### src/rtl/bit_pattern_gen.sv
// Serial bit-pattern transmitter: accepts a WIDTH-bit word over valid/ready and
// shifts it out MSB first, repeating the frame in_reps+1 times with GAP idle cycles between.
module bit_pattern_gen #(
    parameter int WIDTH = 4,
    parameter int GAP   = 0,
    parameter int REP_W = 4
) (
    input  logic             clk,
    input  logic             reset_n,
    input  logic             in_valid,
    output logic             in_ready,
    input  logic [WIDTH-1:0] in_pattern,
    input  logic [REP_W-1:0] in_reps,
    input  logic             abort,
    output logic             sout,
    output logic             sout_valid,
    output logic             sof,
    output logic             busy,
    output logic             done
);

    localparam int IW = $clog2(WIDTH);
    localparam logic [IW-1:0] LAST_IDX = IW'(WIDTH - 1);
    localparam logic [3:0]    GAP_LAST = 4'(GAP > 0 ? GAP - 1 : 0);

    typedef enum logic [1:0] {S_IDLE, S_SHIFT, S_GAP} state_t;

    state_t           state;
    logic [WIDTH-1:0] sreg;
    logic [WIDTH-1:0] hold;
    logic [REP_W-1:0] rep_cnt;
    logic [IW-1:0]    bit_idx;
    logic [3:0]       gap_cnt;

    assign in_ready = (state == S_IDLE) && !abort && reset_n;

    // Outputs are registered alongside the state: bit_idx names the bit currently on sout.
    always_ff @(posedge clk or negedge reset_n) begin
        if (!reset_n) begin
            state      <= S_IDLE;
            sreg       <= '0;
            hold       <= '0;
            rep_cnt    <= '0;
            bit_idx    <= '0;
            gap_cnt    <= '0;
            sout       <= 1'b0;
            sout_valid <= 1'b0;
            sof        <= 1'b0;
            busy       <= 1'b0;
            done       <= 1'b0;
        end else begin
            done <= 1'b0;
            case (state)
                S_IDLE: begin
                    if (in_valid && in_ready) begin
                        sreg       <= in_pattern << 1;
                        hold       <= in_pattern;
                        rep_cnt    <= in_reps;
                        bit_idx    <= LAST_IDX;
                        sout       <= in_pattern[WIDTH-1];
                        sout_valid <= 1'b1;
                        sof        <= 1'b1;
                        busy       <= 1'b1;
                        state      <= S_SHIFT;
                    end
                end
                S_SHIFT: begin
                    if (abort) begin
                        state      <= S_IDLE;
                        sout       <= 1'b0;
                        sout_valid <= 1'b0;
                        sof        <= 1'b0;
                        busy       <= 1'b0;
                    end else if (bit_idx == '0) begin
                        if (rep_cnt == '0) begin
                            state      <= S_IDLE;
                            sout       <= 1'b0;
                            sout_valid <= 1'b0;
                            sof        <= 1'b0;
                            busy       <= 1'b0;
                            done       <= 1'b1;
                        end else begin
                            rep_cnt <= rep_cnt - 1'b1;
                            if (GAP == 0) begin
                                sreg       <= hold << 1;
                                bit_idx    <= LAST_IDX;
                                sout       <= hold[WIDTH-1];
                                sout_valid <= 1'b1;
                                sof        <= 1'b1;
                            end else begin
                                state      <= S_GAP;
                                gap_cnt    <= GAP_LAST;
                                sout       <= 1'b0;
                                sout_valid <= 1'b0;
                                sof        <= 1'b0;
                            end
                        end
                    end else begin
                        sreg    <= sreg << 1;
                        bit_idx <= bit_idx - 1'b1;
                        sout    <= sreg[WIDTH-1];
                        sof     <= 1'b0;
                    end
                end
                S_GAP: begin
                    if (abort) begin
                        state <= S_IDLE;
                        busy  <= 1'b0;
                    end else if (gap_cnt == '0) begin
                        state      <= S_SHIFT;
                        sreg       <= hold << 1;
                        bit_idx    <= LAST_IDX;
                        sout       <= hold[WIDTH-1];
                        sout_valid <= 1'b1;
                        sof        <= 1'b1;
                    end else begin
                        gap_cnt <= gap_cnt - 1'b1;
                    end
                end
                default: begin
                    state      <= S_IDLE;
                    sout       <= 1'b0;
                    sout_valid <= 1'b0;
                    sof        <= 1'b0;
                    busy       <= 1'b0;
                end
            endcase
        end
    end

endmodule

### config.mk
export PLATFORM = ihp-sg13g2
export DESIGN_NAME = bit_pattern_gen
export DESIGN_NICKNAME = d
export VERILOG_FILES = /design/src/rtl/bit_pattern_gen.sv
export SDC_FILE = /design/constraint.sdc
export NUM_CORES = 1
export LEC_CHECK = 0
export BUFFER_PORTS_ARGS = -buffer_cell sg13g2_buf_2
export CORE_AREA = 25 25 88 91
export CTS_CLUSTER_SIZE = 5
export DETAILED_ROUTE_END_ITERATION = 12
export DIE_AREA = 0 0 113 116
export PLACE_DENSITY_LB_ADDON = 0.15
export SLEW_MARGIN = 5
export SYNTH_ARGS = -nofsm -noshare
export SYNTH_HDL_FRONTEND = slang
export SYNTH_SLANG_ARGS = --single-unit
### constraint.sdc
create_clock -name clk -period 2.3 [get_ports clk]
set_input_delay 0.115 -clock clk [delete_from_list [all_inputs] [get_ports clk]]
set_output_delay 0.115 -clock clk [all_outputs]
set_load 0.02 [all_outputs]
==> impl_metrics.sql, run 1 <==
INSERT INTO impl_metrics (metric_group, metric, value, unit) VALUES
('die', 'ios', '18', ''),
('place', 'half_perimeter_wire_length_of_the_detailed_placement_result', '2.60', 'mm'),
('layout', 'final.fill_count', '239', ''),
('global_route', 'grt_antenna_before_repair', '0', ''),
('worst_setup_path', 'worst-endpoint-required', '2360', 'ps'),
('clock_network', 'cts-hold-fix-buffers', '0', ''),
('timing', 'hold_viol_final', '0', ''),
('die', 'die_area', '13100', 'µm²'),
('die', 'placementRows', '17', ''),
('synthesis', 'synthTopCellsByArea', 'sg13g2_dfrbpq_1, sg13g2_mux2_1, sg13g2_o21ai_1', ''),
('power', 'power-per-cell-area', '396', 'nW/µm²'),
('clock_network', 'tritoncts.num_buffers', '5', ''),
('die', 'die_x', '113', 'µm'),
('synthesis', 'count_of_mapped_cells_out_of_synthesis', '103', ''),
('min_path', 'hold_path.startpoint', 'in_pattern[3]', ''),
('synthesis', 'seq_area_frac_synth', '50.1', '%'),
('timing', 'rsz0062_at_grt', 'false', ''),
('synthesis', 'synthesis.nets', '115', ''),
('worst_setup_path', 'r2r_slack', '1100', 'ps'),
('synthesis', 'dominantRegCellSynth', 'sg13g2_dfrbpq_1', ''),
('place', 'port-buffer-count', '17', ''),
('worst_setup_path', 'critPathArrivalTime', '1260', 'ps'),
('layout', 'multiInputGateArea', '818', 'µm²'),
('clock_network', 'latest_clock_arrival_within_the_worst_skew_pair', '190', 'ps'),
('run', 'max_cap_viol_count', '0', ''),
('die', 'starting_density_of_the_core', '43.9', '%'),
('timing', 'max_slew.worst_pin.slew', '245', 'ps'),
('clock_network', 'cts-resized-gates', '0', ''),
('clock_network', 'cts_buffer_depth', '2', ''),
('global_route', 'maximum_number_of_pins_on_one_net_before_global_route_repair', '9', ''),
('timing', 'fin_worst_skew', '4.14', 'ps'),
('timing', 'time_the_worst_path_needs_with_i_o_delays_and_setup', '1200', 'ps'),
('worst_setup_path', 'critical_path.reg2reg.endpoint', 'rep_cnt[0]', ''),
('layout', 'diodes', '0', ''),
('clock_network', 'cts_max_level', '2', ''),
('drt', 'firstDrtPassIters', '5', ''),
('die', 'design.core.area', '4010', 'µm²'),
('timing', 'achievable-frequency', '835', 'MHz'),
('clock_network', 'clk_pin_slew', '60', 'ps'),
('layout', 'area_growth', '11.9', '%'),
('place', 'place_worst_setup_slack', '1110', 'ps'),
('synthesis', 'synth_seq_cells', '18', ''),
('synthesis', 'netlist-cell-type-count', '22', ''),
('min_path', 'hold_end', 'hold[3]', ''),
('worst_setup_path', 'reg2reg_from', 'state[0]', ''),
('layout', 'seqCellArea', '882', 'µm²'),
('drt', 'route.vias.total', '811', ''),
('worst_setup_path', 'crit_path_end_kind', 'flop', ''),
('timing', 'timing.final.ws_setup', '1100', 'ps'),
('timing', 'fanout_violations', '0', ''),
('global_route', 'grt_util_all_layers', '3.76', '%'),
('timing', 'period_share', '52.1', '%'),
('drt', 'ant_nets', '0', ''),
('power', 'maximum_vdd_ir_drop', '0.00176', 'V'),
('global_route', 'via_count_of_the_first_global_routing_pass', '814', ''),
('synthesis', 'syn_area', '1760', 'µm²'),
('worst_setup_path', 'critical_path.startpoint_type', 'flop', ''),
('place', 'routabilityCongestion', '0.493', ''),
('status', 'outcome', 'finished, final reports clean', ''),
('min_path', 'min_path_type', 'primary input to flop', ''),
('drt', 'route.detailed.vias_per_inst', '6.29', ''),
('synthesis', 'synth_area_per_cell', '17.1', 'µm²'),
('timing', 'hold-worst-slack', '127', 'ps'),
('layout', 'fraction_of_final_layout_cells_sized_beyond_drive_strength_1', '20.9', '%'),
('synthesis', 'synth_top_area_share', '50.1', '%'),
('global_route', 'global_route_wire_length_before_repair', '5.21', 'mm'),
('clock_network', 'clock_tree.root_cell', 'sg13g2_buf_2', ''),
('clock_network', 'cts_num_sinks', '18', ''),
('timing', 'setup_viol_count_final', '0', ''),
('global_route', 'grt_overflow_total', '0', ''),
('synthesis', 'count_of_synthesis_stage_warnings_from_yosys', '1', '');
-- registers in the layout (all words and copies together) (netlist names) --
signal and flops:
rep_cnt 4, sout_valid 1, sout 1, sreg 3, hold 4, bit_idx 2, sof 1, state 1
done 1
-- logic make-up (layout without fill, tap and decap cells) --
family / after synthesis / count (layout) / synth area share (%)
mux: 10 / 10 / 10.3
flops: 18 / 18 / 50.1
simple gates: 41 / 41 / 21.8
buf+inv: 7 / 33 / 3.40
compound gates: 27 / 27 / 14.4
-- per-stage QoR --
| stage | std cells | power (mW) | util, % | instance area (µm²) |
|---|---|---|---|---|
| floorplan | 103 | 0.626 | - | 1760 |
| global placement | 122 | 0.668 | 47.7 | 1910 |
| detailed placement | 122 | 0.670 | 47.7 | 1910 |
| CTS | 129 | 0.786 | 49.1 | 1970 |
| global route | 129 | 0.820 | 49.1 | 1970 |
| finish | 129 | 0.780 | 49.1 | 1970 |
-- cells in the mapped netlist, types with 2 or more instances --
master and n:
sg13g2_a22oi_1 2, sg13g2_buf_1 2, sg13g2_and2_1 3, sg13g2_nor4_1 2, sg13g2_mux2_1 10, sg13g2_o21ai_1 18
sg13g2_nand3_1 4, sg13g2_a21oi_1 6, sg13g2_dfrbpq_1 18, sg13g2_nor4_2 2, sg13g2_nor2_1 13, sg13g2_inv_1 4
sg13g2_nor2b_1 3, sg13g2_nand2b_1 2, sg13g2_nor3_1 3, sg13g2_nand2_1 5
-- routing by layer --
layer   wire length, µm  track usage [%]  share of wire (%)  vias up
Metal3             1500             6.02                 46       14
Metal2             1700             9.32                 52      363
Metal5                0                0                  0        -
Metal1                -                -                  -      434
Metal4               78                0                2.4        0
-- area by class of cell --
type / instances / share of cell area [%]
clock buffer: 5 / 2.30
inverter: 4 / 1.11
timing repair buffer: 22 / 9.68
clock inverter: 2 / 0.553
multi-input combinational: 78 / 41.6
sequential: 18 / 44.8
-- power breakdown --
part | total, mW | internal, mW | switching, mW
Clock | 0.116 | 0.0458 | 0.0703
Sequential | 0.540 | 0.499 | 0.0406
Combinational | 0.123 | 0.0607 | 0.0627
Total | 0.780 | 0.606 | 0.174
-- worst max-delay path, stage by stage, from the launching register on --
cell and delay (ps):
sg13g2_dfrbpq_1 270, sg13g2_buf_1 190, sg13g2_nand2b_1 170, sg13g2_nor4_2 200
sg13g2_nor2_1 130, sg13g2_o21ai_1 120
-- placed cells by master, fill, tap and decap left out --
cell type        count
sg13g2_a21oi_1       6
sg13g2_nand4_1       1
sg13g2_mux2_1       10
sg13g2_nor3_1        3
sg13g2_nand2b_1      2
sg13g2_nor4_2        2
sg13g2_nor2b_1       3
sg13g2_nor2_1       13
sg13g2_a22oi_1       2
sg13g2_or4_2         1
sg13g2_nor4_1        2
sg13g2_and2_1        3
sg13g2_a221oi_1      1
sg13g2_and2_2        1
sg13g2_buf_1         5
sg13g2_inv_1         6
sg13g2_o21ai_1      18
sg13g2_buf_2        22
sg13g2_nand3_1       4
sg13g2_dfrbpq_1     18
sg13g2_nand2_1       5
sg13g2_nor2b_2       1
-- worst max path at each step --
stage / slack (ps) / cells past startpoint / endpoint / from
finish: 1100 / 5 / rep_cnt[0] / state[0]
global route: 960 / 5 / rep_cnt[0] / state[0]
CTS: 1090 / 5 / rep_cnt[0] / state[0]
detailed placement: 1110 / 5 / rep_cnt[0] / state[0]
global placement: 1190 / 5 / rep_cnt[1] / state[0]
floorplan: 1370 / 5 / rep_cnt[1] / state[0]
(Power assumes the default switching activity.)
==> run 2: changes to the inputs <==
- clock period: 2.3 -> 1.15 ns (I/O delays scaled with it)
==> run 2 against run 1 <==
  * Final cell count is 0.78% higher
  * Sequential cell count stayed put
  * Critical path depth is 1 lower
  * Largest power group unchanged
==> impl_metrics.sql, run 2 (synthesized netlist as in run 1, its figures left out) <==
INSERT INTO impl_metrics (metric_group, metric, value, unit) VALUES
('status', 'outcome', 'finished, final reports clean', ''),
('global_route', 'via_count_of_the_first_global_routing_pass', '872', ''),
('timing', 'hold-worst-slack', '61.8', 'ps'),
('drt', 'drc', '0', ''),
('die', 'die_area', '13100', 'µm²'),
('timing', 'hold_viol_final', '0', ''),
('power', 'pwr-share-seq', '69.3', '%'),
('worst_setup_path', 'critPathKind', 'flop to flop', ''),
('timing', 'timing.final.ws_setup', '120', 'ps'),
('clock_network', 'cts_buffer_depth', '2', ''),
('clock_network', 'latest_clock_arrival_within_the_worst_skew_pair', '190', 'ps'),
('clock_network', 'tritoncts.num_buffers', '5', ''),
('worst_setup_path', 'path_buf_inv', '0', ''),
('global_route', 'global_route_wire_length_before_repair', '5.52', 'mm'),
('drt', 'detail_route.wirelength.metal2', '1.80', 'mm'),
('worst_setup_path', 'path_cells', 'nor2_1 > mux2_1 > mux2_1 > mux2_1', ''),
('timing', 'rsz0062_at_grt', 'false', ''),
('min_path', 'hold_path.startpoint', 'in_pattern[0]', ''),
('timing', 'fanout_violations', '0', ''),
('die', 'tap-cell-count', '0', ''),
('clock_network', 'cts_num_sinks', '18', ''),
('clock_network', 'cts-resized-gates', '0', ''),
('global_route', 'grt_antenna_before_repair', '0', ''),
('worst_setup_path', 'crit_fanout', '8', ''),
('drt', 'maxUsedRoutingLayer', 'Metal4', ''),
('drt', 'wl_metal3', '1.51', 'mm'),
('worst_setup_path', 'worst-endpoint-required', '1230', 'ps'),
('run', 'max_cap_viol_count', '0', ''),
('layout', 'fraction_of_final_layout_cells_sized_beyond_drive_strength_1', '20.8', '%'),
('worst_setup_path', 'critical_path.startpoint_type', 'flop', ''),
('die', 'placementRows', '17', ''),
('drt', 'route.detailed.vias_per_inst', '6.12', ''),
('layout', 'nets', '142', ''),
('layout', 'multiInputGateArea', '818', 'µm²'),
('clock_network', 'clk_pin_slew', '60', 'ps'),
('worst_setup_path', 'critPathArrivalTime', '1110', 'ps'),
('power', 'maximum_vdd_ir_drop', '0.00261', 'V'),
('layout', 'layout.cells.non_filler', '130', ''),
('global_route', 'grt_overflow_total', '0', ''),
('die', 'design.core.area', '4010', 'µm²'),
('drt', 'route.vias.total', '796', ''),
('global_route', 'maximum_number_of_pins_on_one_net_before_global_route_repair', '9', ''),
('timing', 'achievable-frequency', '971', 'MHz'),
('drt', 'totalWireLength', '3.38', 'mm'),
('drt', 'drt-initial-drc-count', '56', ''),
('layout', 'diodes', '0', ''),
('drt', 'firstDrtPassIters', '4', ''),
('power', 'fin_total_pwr', '1.56', 'mW'),
('drt', 'metal4WireLength', '74', 'µm'),
('layout', 'layout_commonest_cell', 'sg13g2_buf_2', ''),
('layout', 'layout.core_utilization', '49.3', '%'),
('layout', 'seqCellArea', '882', 'µm²'),
('worst_setup_path', 'critical_path_s_slowest_cell', 'sg13g2_dfrbpq_1', ''),
('power', 'standby_leakage_power', '132', 'nW'),
('power', 'power.switching_fraction', '22.3', '%'),
('clock_network', 'cts-hold-fix-buffers', '0', ''),
('place', 'half_perimeter_wire_length_of_the_detailed_placement_result', '2.66', 'mm'),
('power', 'internal_power', '1.21', 'mW'),
('timing', 'final.setup.tns', '0', 'ps'),
('layout', 'most_frequent_cells_in_the_layout', 'sg13g2_buf_2, sg13g2_o21ai_1, sg13g2_dfrbpq_1, sg13g2_nor2_1, sg13g2_mux2_1', ''),
('layout', 'final.fill_count', '255', ''),
('clock_network', 'clock_tree.root_cell', 'sg13g2_buf_2', ''),
('drt', 'wl_per_cell', '26.0', 'µm'),
('timing', 'period_share', '89.5', '%'),
('timing', 'fin_worst_skew', '6.25', 'ps'),
('layout', 'area_growth', '12.3', '%'),
('place', 'place_worst_setup_slack', '149', 'ps'),
('layout', 'layout_top_registers', 'hold x4, rep_cnt x4, sreg x3', ''),
('die', 'die_height', '116', 'µm'),
('clock_network', 'cts_max_level', '2', ''),
('die', 'starting_density_of_the_core', '43.9', '%'),
('timing', 'final_max_slew_viol_count', '0', ''),
('die', 'ios', '18', ''),
('global_route', 'grt_util_all_layers', '4.02', '%'),
('timing', 'timing.slew.headroom', '89.7', '%'),
('min_path', 'min_path_type', 'primary input to flop', ''),
('worst_setup_path', 'worst_path_dominant_cell_family', 'multiplexers', ''),
('layout', 'final_area', '1980', 'µm²'),
('drt', 'ant_nets', '0', ''),
('timing', 'time_the_worst_path_needs_with_i_o_delays_and_setup', '1030', 'ps'),
('power', 'power-per-cell-area', '789', 'nW/µm²'),
('worst_setup_path', 'maximum_single_stage_delay_on_the_critical_path', '260', 'ps'),
('power', 'share_comb_of_total_power', '15.8', '%'),
('power', 'switching_power', '348', 'µW'),
('clock_network', 'cts.repair_timing.setup_buffer_count', '0', ''),
('place', 'dpl.cell_count', '123', ''),
('place', 'port-buffer-count', '17', ''),
('place', 'routabilityCongestion', '0.486', ''),
('timing', 'max_slew.worst_pin.slew', '258', 'ps'),
('power', 'p_clk_share', '14.9', '%'),
('worst_setup_path', 'reg2reg_from', 'bit_idx[1]', ''),
('timing', 'setup_viol_count_final', '0', ''),
('worst_setup_path', 'crit_path_end_kind', 'flop', ''),
('clock_network', 'cts_tree', 'built', ''),
('worst_setup_path', 'crit_top_cell', 'sg13g2_mux2_1', ''),
('place', 'place_area', '1920', 'µm²'),
('die', 'die_x', '113', 'µm'),
('worst_setup_path', 'worst_setup_path_startpoint', 'bit_idx[1]', '');
## run 2: cell types whose count changed in the layout (fill, tap and decap cells not counted), sizes merged
cell  change
buf       +1
## run 2: worst reg2reg max path: cells and delay by family, from the launching register on
family | cells | stage delay [ps]
DFF | 1 | 260
muxes | 3 | 450
and+or+nand+nor | 1 | 220
## run 2: power groups by stage
stage               Combinational, mW  Sequential, mW  Clock (mW)
floorplan                       0.168            1.08           0
global placement                0.245            1.10           0
detailed placement              0.248            1.10           0
CTS                             0.250            1.08       0.245
global route                    0.275            1.10       0.276
finish                          0.246            1.08       0.233
## run 2: worst paths after layout
kind | end | slack (ps) | cells after the start
setup / recovery | sreg[2] | 120 | 4
hold / removal | hold[0] | 60 | 2
setup reg to reg | sreg[2] | 120 | 4
hold reg to reg | sreg[1] | 300 | 2
max in group asynchronous | hold[0] | 750 | 2
min in group asynchronous | rep_cnt[3] | 100 | 1
## run 2: area by class of cell
class,count,area share [%]
Clock buffer,5,2.30
Clock inverter,2,0.551
Inverter,4,1.10
Multi-Input combinational cell,78,41.4
Sequential cell,18,44.6
Timing Repair Buffer,23,10.0
## run 2: per-layer routing
layer	track usage [%]	vias to the layer above
Metal1	-	436
Metal2	9.81	351
Metal3	6.58	9
Metal4	0	0
Metal5	0	-
